$ cat config.mk
export PLATFORM = asap7
export DESIGN_NAME = axis_packet_arbiter
export DESIGN_NICKNAME = d
export VERILOG_FILES = /design/src/rtl/axis_packet_arbiter_pkg.sv /design/src/rtl/axis_packet_arbiter_rr_priority_select.sv /design/src/rtl/axis_packet_arbiter.sv
export SDC_FILE = /design/constraint.sdc
export NUM_CORES = 1
export LEC_CHECK = 0
export ABC_AREA = 1
export BUFFER_PORTS_ARGS = -buffer_cell BUFx4_ASAP7_75t_R
export CORE_UTILIZATION = 40
export CORNER = TC
export CTS_CLUSTER_DIAMETER = 50
export DETAILED_ROUTE_END_ITERATION = 10
export PLACE_DENSITY_LB_ADDON = 0.05
export SLEW_MARGIN = 20
export SYNTH_ARGS = -nofsm -noshare
export SYNTH_HDL_FRONTEND = slang
export SYNTH_HIERARCHICAL = 1
export SYNTH_MINIMUM_KEEP_SIZE = 0
export SYNTH_SLANG_ARGS = --single-unit
$ cat constraint.sdc
# times in ps, capacitances in fF
create_clock -name clock -period 380 [get_ports clock]
set_input_delay 38 -clock clock [delete_from_list [all_inputs] [get_ports clock]]
set_output_delay 38 -clock clock [all_outputs]
set_load 5 [all_outputs]
$ cat src/rtl/axis_packet_arbiter_pkg.sv
// Shared stream-block definitions: arbiter state encoding and
// index helpers for flattened per-port buses.
package axis_packet_arbiter_pkg;

  typedef enum logic {
    ST_IDLE = 1'b0,
    ST_BUSY = 1'b1
  } arb_state_e;

  function automatic int slice_lo(input int k, input int w);
    return k * w;
  endfunction

  function automatic int wrap_add(input int a, input int b, input int n);
    int s;
    s = a + b;
    return (s >= n) ? s - n : s;
  endfunction

endpackage

$ cat src/rtl/axis_packet_arbiter_rr_priority_select.sv
// Combinational round-robin search: first request at or above the
// pointer, wrapping modulo NUM_PORTS.
module rr_priority_select
  import axis_packet_arbiter_pkg::*;
#(
  parameter int NUM_PORTS = 4,
  parameter int SEL_WIDTH = 2
) (
  input  logic [NUM_PORTS-1:0] i_req,
  input  logic [SEL_WIDTH-1:0] i_ptr,
  output logic [SEL_WIDTH-1:0] o_idx,
  output logic                 o_any
);

  logic [SEL_WIDTH-1:0] w_k;

  always_comb begin
    o_idx = '0;
    o_any = 1'b0;
    w_k   = '0;
    for (int d = 0; d < NUM_PORTS; d++) begin
      w_k = SEL_WIDTH'(wrap_add(int'(i_ptr), d, NUM_PORTS));
      if (!o_any && i_req[w_k]) begin
        o_any = 1'b1;
        o_idx = w_k;
      end
    end
  end

endmodule

$ cat src/rtl/axis_packet_arbiter.sv
// Packet-locked round-robin merge of NUM_PORTS streams into one
// registered output beat tagged with its source index.
module axis_packet_arbiter
  import axis_packet_arbiter_pkg::*;
#(
  parameter int DATA_WIDTH = 8,
  parameter int NUM_PORTS  = 4,
  parameter int SEL_WIDTH  = 2
) (
  input  logic                            clock,
  input  logic                            resetn,
  input  logic [NUM_PORTS*DATA_WIDTH-1:0] idata,
  input  logic [NUM_PORTS-1:0]            ivalid,
  input  logic [NUM_PORTS-1:0]            ilast,
  output logic [NUM_PORTS-1:0]            iready,
  output logic [DATA_WIDTH-1:0]           odata,
  output logic                            olast,
  output logic [SEL_WIDTH-1:0]            osel,
  output logic                            ovalid,
  input  logic                            oready
);

  arb_state_e r_state;
  arb_state_e w_state_nxt;

  logic [SEL_WIDTH-1:0]  r_grant;
  logic [SEL_WIDTH-1:0]  r_ptr;
  logic [DATA_WIDTH-1:0] r_odata;
  logic                  r_olast;
  logic [SEL_WIDTH-1:0]  r_osel;
  logic                  r_ovalid;

  logic [SEL_WIDTH-1:0]  w_win;
  logic                  w_any;
  logic [DATA_WIDTH-1:0] w_gdata;
  logic                  w_gvalid;
  logic                  w_glast;
  logic                  w_free;
  logic                  w_xfer;
  logic [SEL_WIDTH-1:0]  w_ptr_nxt;

  rr_priority_select #(
    .NUM_PORTS (NUM_PORTS),
    .SEL_WIDTH (SEL_WIDTH)
  ) u_sel (
    .i_req (ivalid),
    .i_ptr (r_ptr),
    .o_idx (w_win),
    .o_any (w_any)
  );

  assign w_free    = !r_ovalid || oready;
  assign w_ptr_nxt = (r_grant == SEL_WIDTH'(NUM_PORTS - 1)) ?
                     '0 : r_grant + 1'b1;

  always_comb begin
    w_gdata  = '0;
    w_gvalid = 1'b0;
    w_glast  = 1'b0;
    for (int k = 0; k < NUM_PORTS; k++) begin
      if (r_grant == SEL_WIDTH'(k)) begin
        w_gdata  = idata[slice_lo(k, DATA_WIDTH) +: DATA_WIDTH];
        w_gvalid = ivalid[k];
        w_glast  = ilast[k];
      end
    end
  end

  always_ff @(posedge clock or negedge resetn) begin
    if (!resetn) begin
      r_state <= ST_IDLE;
      r_grant <= '0;
      r_ptr   <= '0;
    end else begin
      r_state <= w_state_nxt;
      if (r_state == ST_IDLE && w_any)
        r_grant <= w_win;
      if (w_xfer && w_glast)
        r_ptr <= w_ptr_nxt;
    end
  end

  always_comb begin
    w_state_nxt = r_state;
    unique case (r_state)
      ST_IDLE: if (w_any) w_state_nxt = ST_BUSY;
      ST_BUSY: if (w_xfer && w_glast) w_state_nxt = ST_IDLE;
    endcase
  end

  // Lock holds through source gaps: ready follows the sink only.
  always_comb begin
    iready = '0;
    w_xfer = 1'b0;
    if (r_state == ST_BUSY) begin
      for (int k = 0; k < NUM_PORTS; k++)
        if (r_grant == SEL_WIDTH'(k))
          iready[k] = w_free;
      w_xfer = w_gvalid && w_free;
    end
  end

  always_ff @(posedge clock or negedge resetn) begin
    if (!resetn) begin
      r_ovalid <= 1'b0;
      r_odata  <= '0;
      r_olast  <= 1'b0;
      r_osel   <= '0;
    end else if (w_xfer) begin
      r_ovalid <= 1'b1;
      r_odata  <= w_gdata;
      r_olast  <= w_glast;
      r_osel   <= r_grant;
    end else if (oready) begin
      r_ovalid <= 1'b0;
    end
  end

  assign odata  = r_odata;
  assign olast  = r_olast;
  assign osel   = r_osel;
  assign ovalid = r_ovalid;

endmodule

==> run metrics, run 1 <==
Layout fillers 372; Power Density 17400 nW/µm²; average routed wire per standard cell 1.58 µm; Synth Warn # 33; Slew @ Worst Pin 74.8 ps; vias in the first global route 1851; fin nets 317; crit-path max FO 13; Area Overhead vs Synth 30.4%; first-pass GRT wire length 858 µm; largest net degree at the start of global routing 21; R2R cell count 10; Post-DRT Antenna Nets 0; most frequent cell after synthesis INVx1; Max Freq 3220 MHz; # diodes 0; multi-input logic area around 16 µm²; worst-skew pair later-pin latency approximately 46 ps; Final Critical Period 310 ps; grt ovf 0; Starting Density between 40% and 50%; die width 9.99 µm; count of pins over their slew limit 0; final RePlAce weighted congestion 0.520; reg-to-reg startpoint r_ptr[0]; Final Skew about 4.0 ps; Cells after Synth 197; area leader, netlist DFFASRHQNx1; Num CTS Buffers 3; First-pass DRT Iterations 3; RSZ-0062 raised after global routing no; placed cell area 33.0 µm²; total number of vias 1877; max_cap viols 0; CTS H-tree depth 1; # setup viols final 0; outcome completed; Worst VDD drop 3.74 mV; final worst slack 69.7 ps; r2r setup slk 84 ps; startpoint types register; setup TNS 0 ps; Hold WS ~5.9 ps; Layout Cells excl Fill 331; # DRC 0; DPL Wire Length 434 µm; CP Class reg -> out; Mapped Avg Cell Area 0.130 µm²; Resized cells post-CTS 0; FFs w/ async S/R, synth 100%; Post-Route WL 524 µm; final period utilization 81.7%; path category of the worst min-delay check in -> async; final core occ 53.6%; Overall Global Routing Usage just under 7%; synth top area cells DFFASRHQNx1 (25%), OAI21x1 (12%), NAND2x2 (9.1%); Pwr Total about 580 µW; Core ar. 62.2 µm²; Avg Vias per Cell about 5.7; final hold viol count 0; Slew headroom 76.6%; Ports 59; Mapped Area about 26 µm²; TritonCTS clock tree done; CP required 342 ps; Placement Setup Slack approximately 90 ps; Synth top area share 25.2%; placed cells 326; setup bufs post-CTS 0; Rows 29; port buffer count 58; dominant synthesized flop cell DFFASRHQNx1; sequential fraction of the synthesis area 25.2%; cts hold-fix bufs 1; flop and latch count out of synthesis 17; Max Buffers Root-to-Sink 2; initial drt markers 32; P_leak 24.1 nW; Synth top cells by count INVx1 (27), OAI21x1 (26), NOR2x1 (23), NAND2x1 (18), DFFASRHQNx1 (17); Yosys cell types 26; Setup crit end kind output pin; Crit Reg-Reg Endpoint r_grant[1]; clk slew on worst S/H paths 32 ps; root buffer cell BUFx2; share of layout cells above drive strength 1 between 30% and 40%; die height 9.99 µm; DIE AREA 99.9 µm²; TritonCTS Sinks 17; FF/Latch Area 6.44 µm²; design area 33.3 µm²; Critical Path AT around 270 ps
[cell usage in the layout (no fill, tap or decap), types with 7 or more instances in the layout]
cell,Yosys,routed
NAND2x1,18,18
AO22x1,8,8
OAI21x1,26,26
AOI21x1,10,10
NAND3x1,7,7
AO21x1,10,10
BUFx4,0,58
TIEHIx1,1,17
INVx1,27,27
NAND2x2,16,16
DFFASRHQNx1,17,17
NOR2x1,23,23
[worst max-delay path by stage]
stage | start | endpoint | cells after the start
final | r_grant[0] | iready[3] | 5
after global placement | r_ptr[0] | r_grant[1] | 10
after CTS | r_grant[0] | iready[3] | 5
after detailed placement | r_ptr[0] | r_grant[1] | 9
after global routing | r_grant[1] | iready[1] | 5
after floorplan | r_ptr[0] | r_grant[1] | 10
[cells by family after synthesis]
kind of cell,share of synthesized area (%)
flops,25.2
other cells,0.171
buf+inv,11.4
xor+xnor,1.31
compound gates,25.1
simple gates,36.8
[registers in the layout, indices dropped and copies added, names as in the netlist]
signal	count
r_state	1
r_grant	2
osel	2
ovalid	1
olast	1
r_ptr	2
odata	8
[layout make-up]
class / instances / share of cell area, %
clock buffer: 4 / 0.875
tap: 58 / 5.07
timing repair buffer: 63 / 19.4
sequential: 17 / 19.3
tie: 17 / 2.23
inverter: 30 / 4.64
multi-input combinational: 142 / 48.5
[critical path: stages (launching register included)]
cell	delay, ps
DFFASRHQNx1	79
BUFx6f	37
NOR2x2	33
INVx1	26
NOR2x1	16
BUFx4	33
[report_power, final]
part,switching [mW],leakage [nW],total (mW),internal (mW)
registers,0.0123,2.89,0.0989,0.0866
logic,0.287,21.0,0.453,0.166
clock network,0.0175,0.273,0.0283,0.0108
total,0.316,24.1,0.580,0.263
[per-layer routing]
| metal | track usage [%] | wire length [µm] | vias to the layer above |
|---|---|---|---|
| M5 | 2.40 | 26 | 0 |
| M6 | 0 | 0 | 0 |
| M4 | 2.05 | 42 | 31 |
| M2 | 15.7 | 214 | 991 |
| M3 | 12.9 | 240 | 85 |
| M1 | - | - | 770 |
| M7 | 0 | 0 | - |
Note: power is estimated with default switching activity, not from simulation.
==> run 2: changes to the inputs <==
- clock period: 380 -> 320 ps (I/O delays scaled with it)
==> run 2 against run 1 <==
Against the previous run:
- register-to-register slack worse by 54 ps
- critical path depth stayed put
- clock skew grew 2.3 ps
- power increased by 22%
- hold slack improved by 3.5 ps
==> run metrics, run 2 (synthesis gave the netlist of run 1 again) <==
outcome completed; final hold viol count 0 (unchanged); CTS H-tree depth 1 (unchanged); worst-skew pair later-pin latency 47 ps (+2 ps); Largest register FFs 8 (unchanged); Post-DRT Antenna Nets 0 (unchanged); count of pins over their slew limit 0 (unchanged); commonest non-fill, non-tap cell in the layout BUFx4; grt ovf 0 (unchanged); total number of vias 1894 (+0.91%); RSZ-0062 raised after global routing no; Switching Share 53.4% (-1.2 points); Post-Route WL 535 µm (+2.1%); Clk network pwr share 6.3% (+1.4 points); vias in the first global route 1879 (+1.5%); fin nets 323 (+1.9%); final RePlAce weighted congestion 0.525 (+0.96%); root buffer cell BUFx2; die width 9.99 µm (unchanged); die height 9.99 µm (unchanged); Comb pwr share 77.7% (-0.4 points); Max Buffers Root-to-Sink 2 (unchanged); Slew headroom 77.8% (+1.2 points); R2R cell count 10 (unchanged); port buffer count 58 (unchanged); setup bufs post-CTS 0 (unchanged); Slew @ Worst Pin 71.0 ps (-3.81 ps); Final Skew 6.29 ps (+2.34 ps); largest net degree at the start of global routing 22 (+4.8%); Area Overhead vs Synth 32.9%; # DRC 0 (unchanged); setup TNS 0 ps (unchanged); sw power 379 µW (+20%); Rows 29 (unchanged); reg-to-reg startpoint r_ptr[0]; DPL Wire Length 446 µm (+2.8%); P_leak 25.0 nW (+3.5%); share of layout cells above drive strength 1 36.9% (+1.4 points); max_cap viols 0 (unchanged); Ports 59 (unchanged); DIE AREA 99.9 µm² (unchanged); Avg Vias per Cell 5.62 (-0.89%); # diodes 0 (unchanged); path category of the worst min-delay check in -> async; Worst VDD drop 4.13 mV (+11%); clk slew on worst S/H paths 37 ps (+4 ps); Starting Density 41.1% (unchanged); initial drt markers 4 (-88%); Core ar. 62.2 µm² (unchanged); Setup crit end kind output pin; Critical Path AT 264 ps (-8 ps); Reg power frac 16.0% (-1.1 points); P_int 331 µW (+26%); Num CTS Buffers 3 (unchanged); TritonCTS clock tree done; First-pass DRT Iterations 3 (unchanged); first-pass GRT wire length 901 µm (+5.0%); WL M2 232 µm (+8.4%); startpoint types register; Power Density 20900 nW/µm² (+20%); final period utilization 92.4%; CP Class reg -> out; crit-path max FO 15 (+2); Max Freq 3380 MHz; M4 wire len 41 µm (-2.4%); TritonCTS Sinks 17 (unchanged); final core occ 54.6% (+1.0 points); CP required 288 ps (-54 ps); Overall Global Routing Usage 7.07% (+0.27 points); routed wl M3 237 µm (-1.3%); crit path from r_grant[1]; average routed wire per standard cell 1.59 µm (+0.28%); Final Critical Period 296 ps; commonest cells after routing, fill and taps aside BUFx4 (58), INVx1 (27), OAI21x1 (26); # setup viols final 0 (unchanged)
run 2: cell types whose count changed in the layout (fill, tap and decap cells not counted), sizes merged:
cell	before	now
BUF	67	73
run 2: final cells by class:
cell class | count | area (µm²)
inverters | 30 | 1.55
fillers | 369 | 28.2
repair buffers | 69 | 6.95
flip-flops and latches | 17 | 6.44
clock buffers | 4 | 0.423
tie cells | 17 | 0.744
well taps | 58 | 1.69
multi-input cells | 142 | 16.2
run 2: worst max-delay path, stage by stage (launching register included):
cell	delay, ps
DFFASRHQNx1	64
BUFx3	41
NOR2x2	36
INVx1	25
NOR2x1	17
BUFx4	33
run 2: layer usage:
metal  vias to the layer above  track usage [%]  share of wire, %
M7                           -                0                 0
M6                           0                0                 0
M5                           0             2.36               4.7
M4                          33             2.05               7.7
M3                          78             13.0                44
M2                        1001             17.0                43
M1                         782                -                 -
run 2: power groups by stage:
stage | combinational [mW] | sequential (mW) | clock [mW]
global placement | 0.555 | 0.116 | 0
detailed placement | 0.555 | 0.116 | 0
global route | 0.582 | 0.115 | 0.0473
floorplan | 0.476 | 0.118 | 0
CTS | 0.557 | 0.114 | 0.0452
finish | 0.552 | 0.114 | 0.0446
run 2: path summary, 6_finish.rpt:
| kind | end | slack, ps |
|---|---|---|
| worst max-delay path | iready[3] | 24 |
| worst min-delay path | osel[0] | 9 |
| worst max register to register | r_grant[1] | 30 |
| worst min register to register | olast | 55 |
| max in group asynchronous | r_ptr[0] | 258 |
| min in group clock | ovalid | 16 |
run 2: through the flow:
step | total power [mW] | std cells | hold WS (ps) | instance area [µm²] | setup WS [ps]
after floorplan | 0.594 | 213 | 10.8 | 26.3 | 50.3
after global placement | 0.671 | 330 | 41.2 | 33.3 | 43.2
after detailed placement | 0.672 | 330 | 41.1 | 33.3 | 41.6
after CTS | 0.716 | 337 | 9.07 | 34.0 | 22.4
after global routing | 0.744 | 337 | 8.24 | 34.0 | 9.08
final | 0.710 | 337 | 9.44 | 34.0 | 24.2
run 2: repair_timing:
action	in CTS	in global routing
hold endpoints to repair	17	0
resized for setup	0	0
hold buffers	3	0
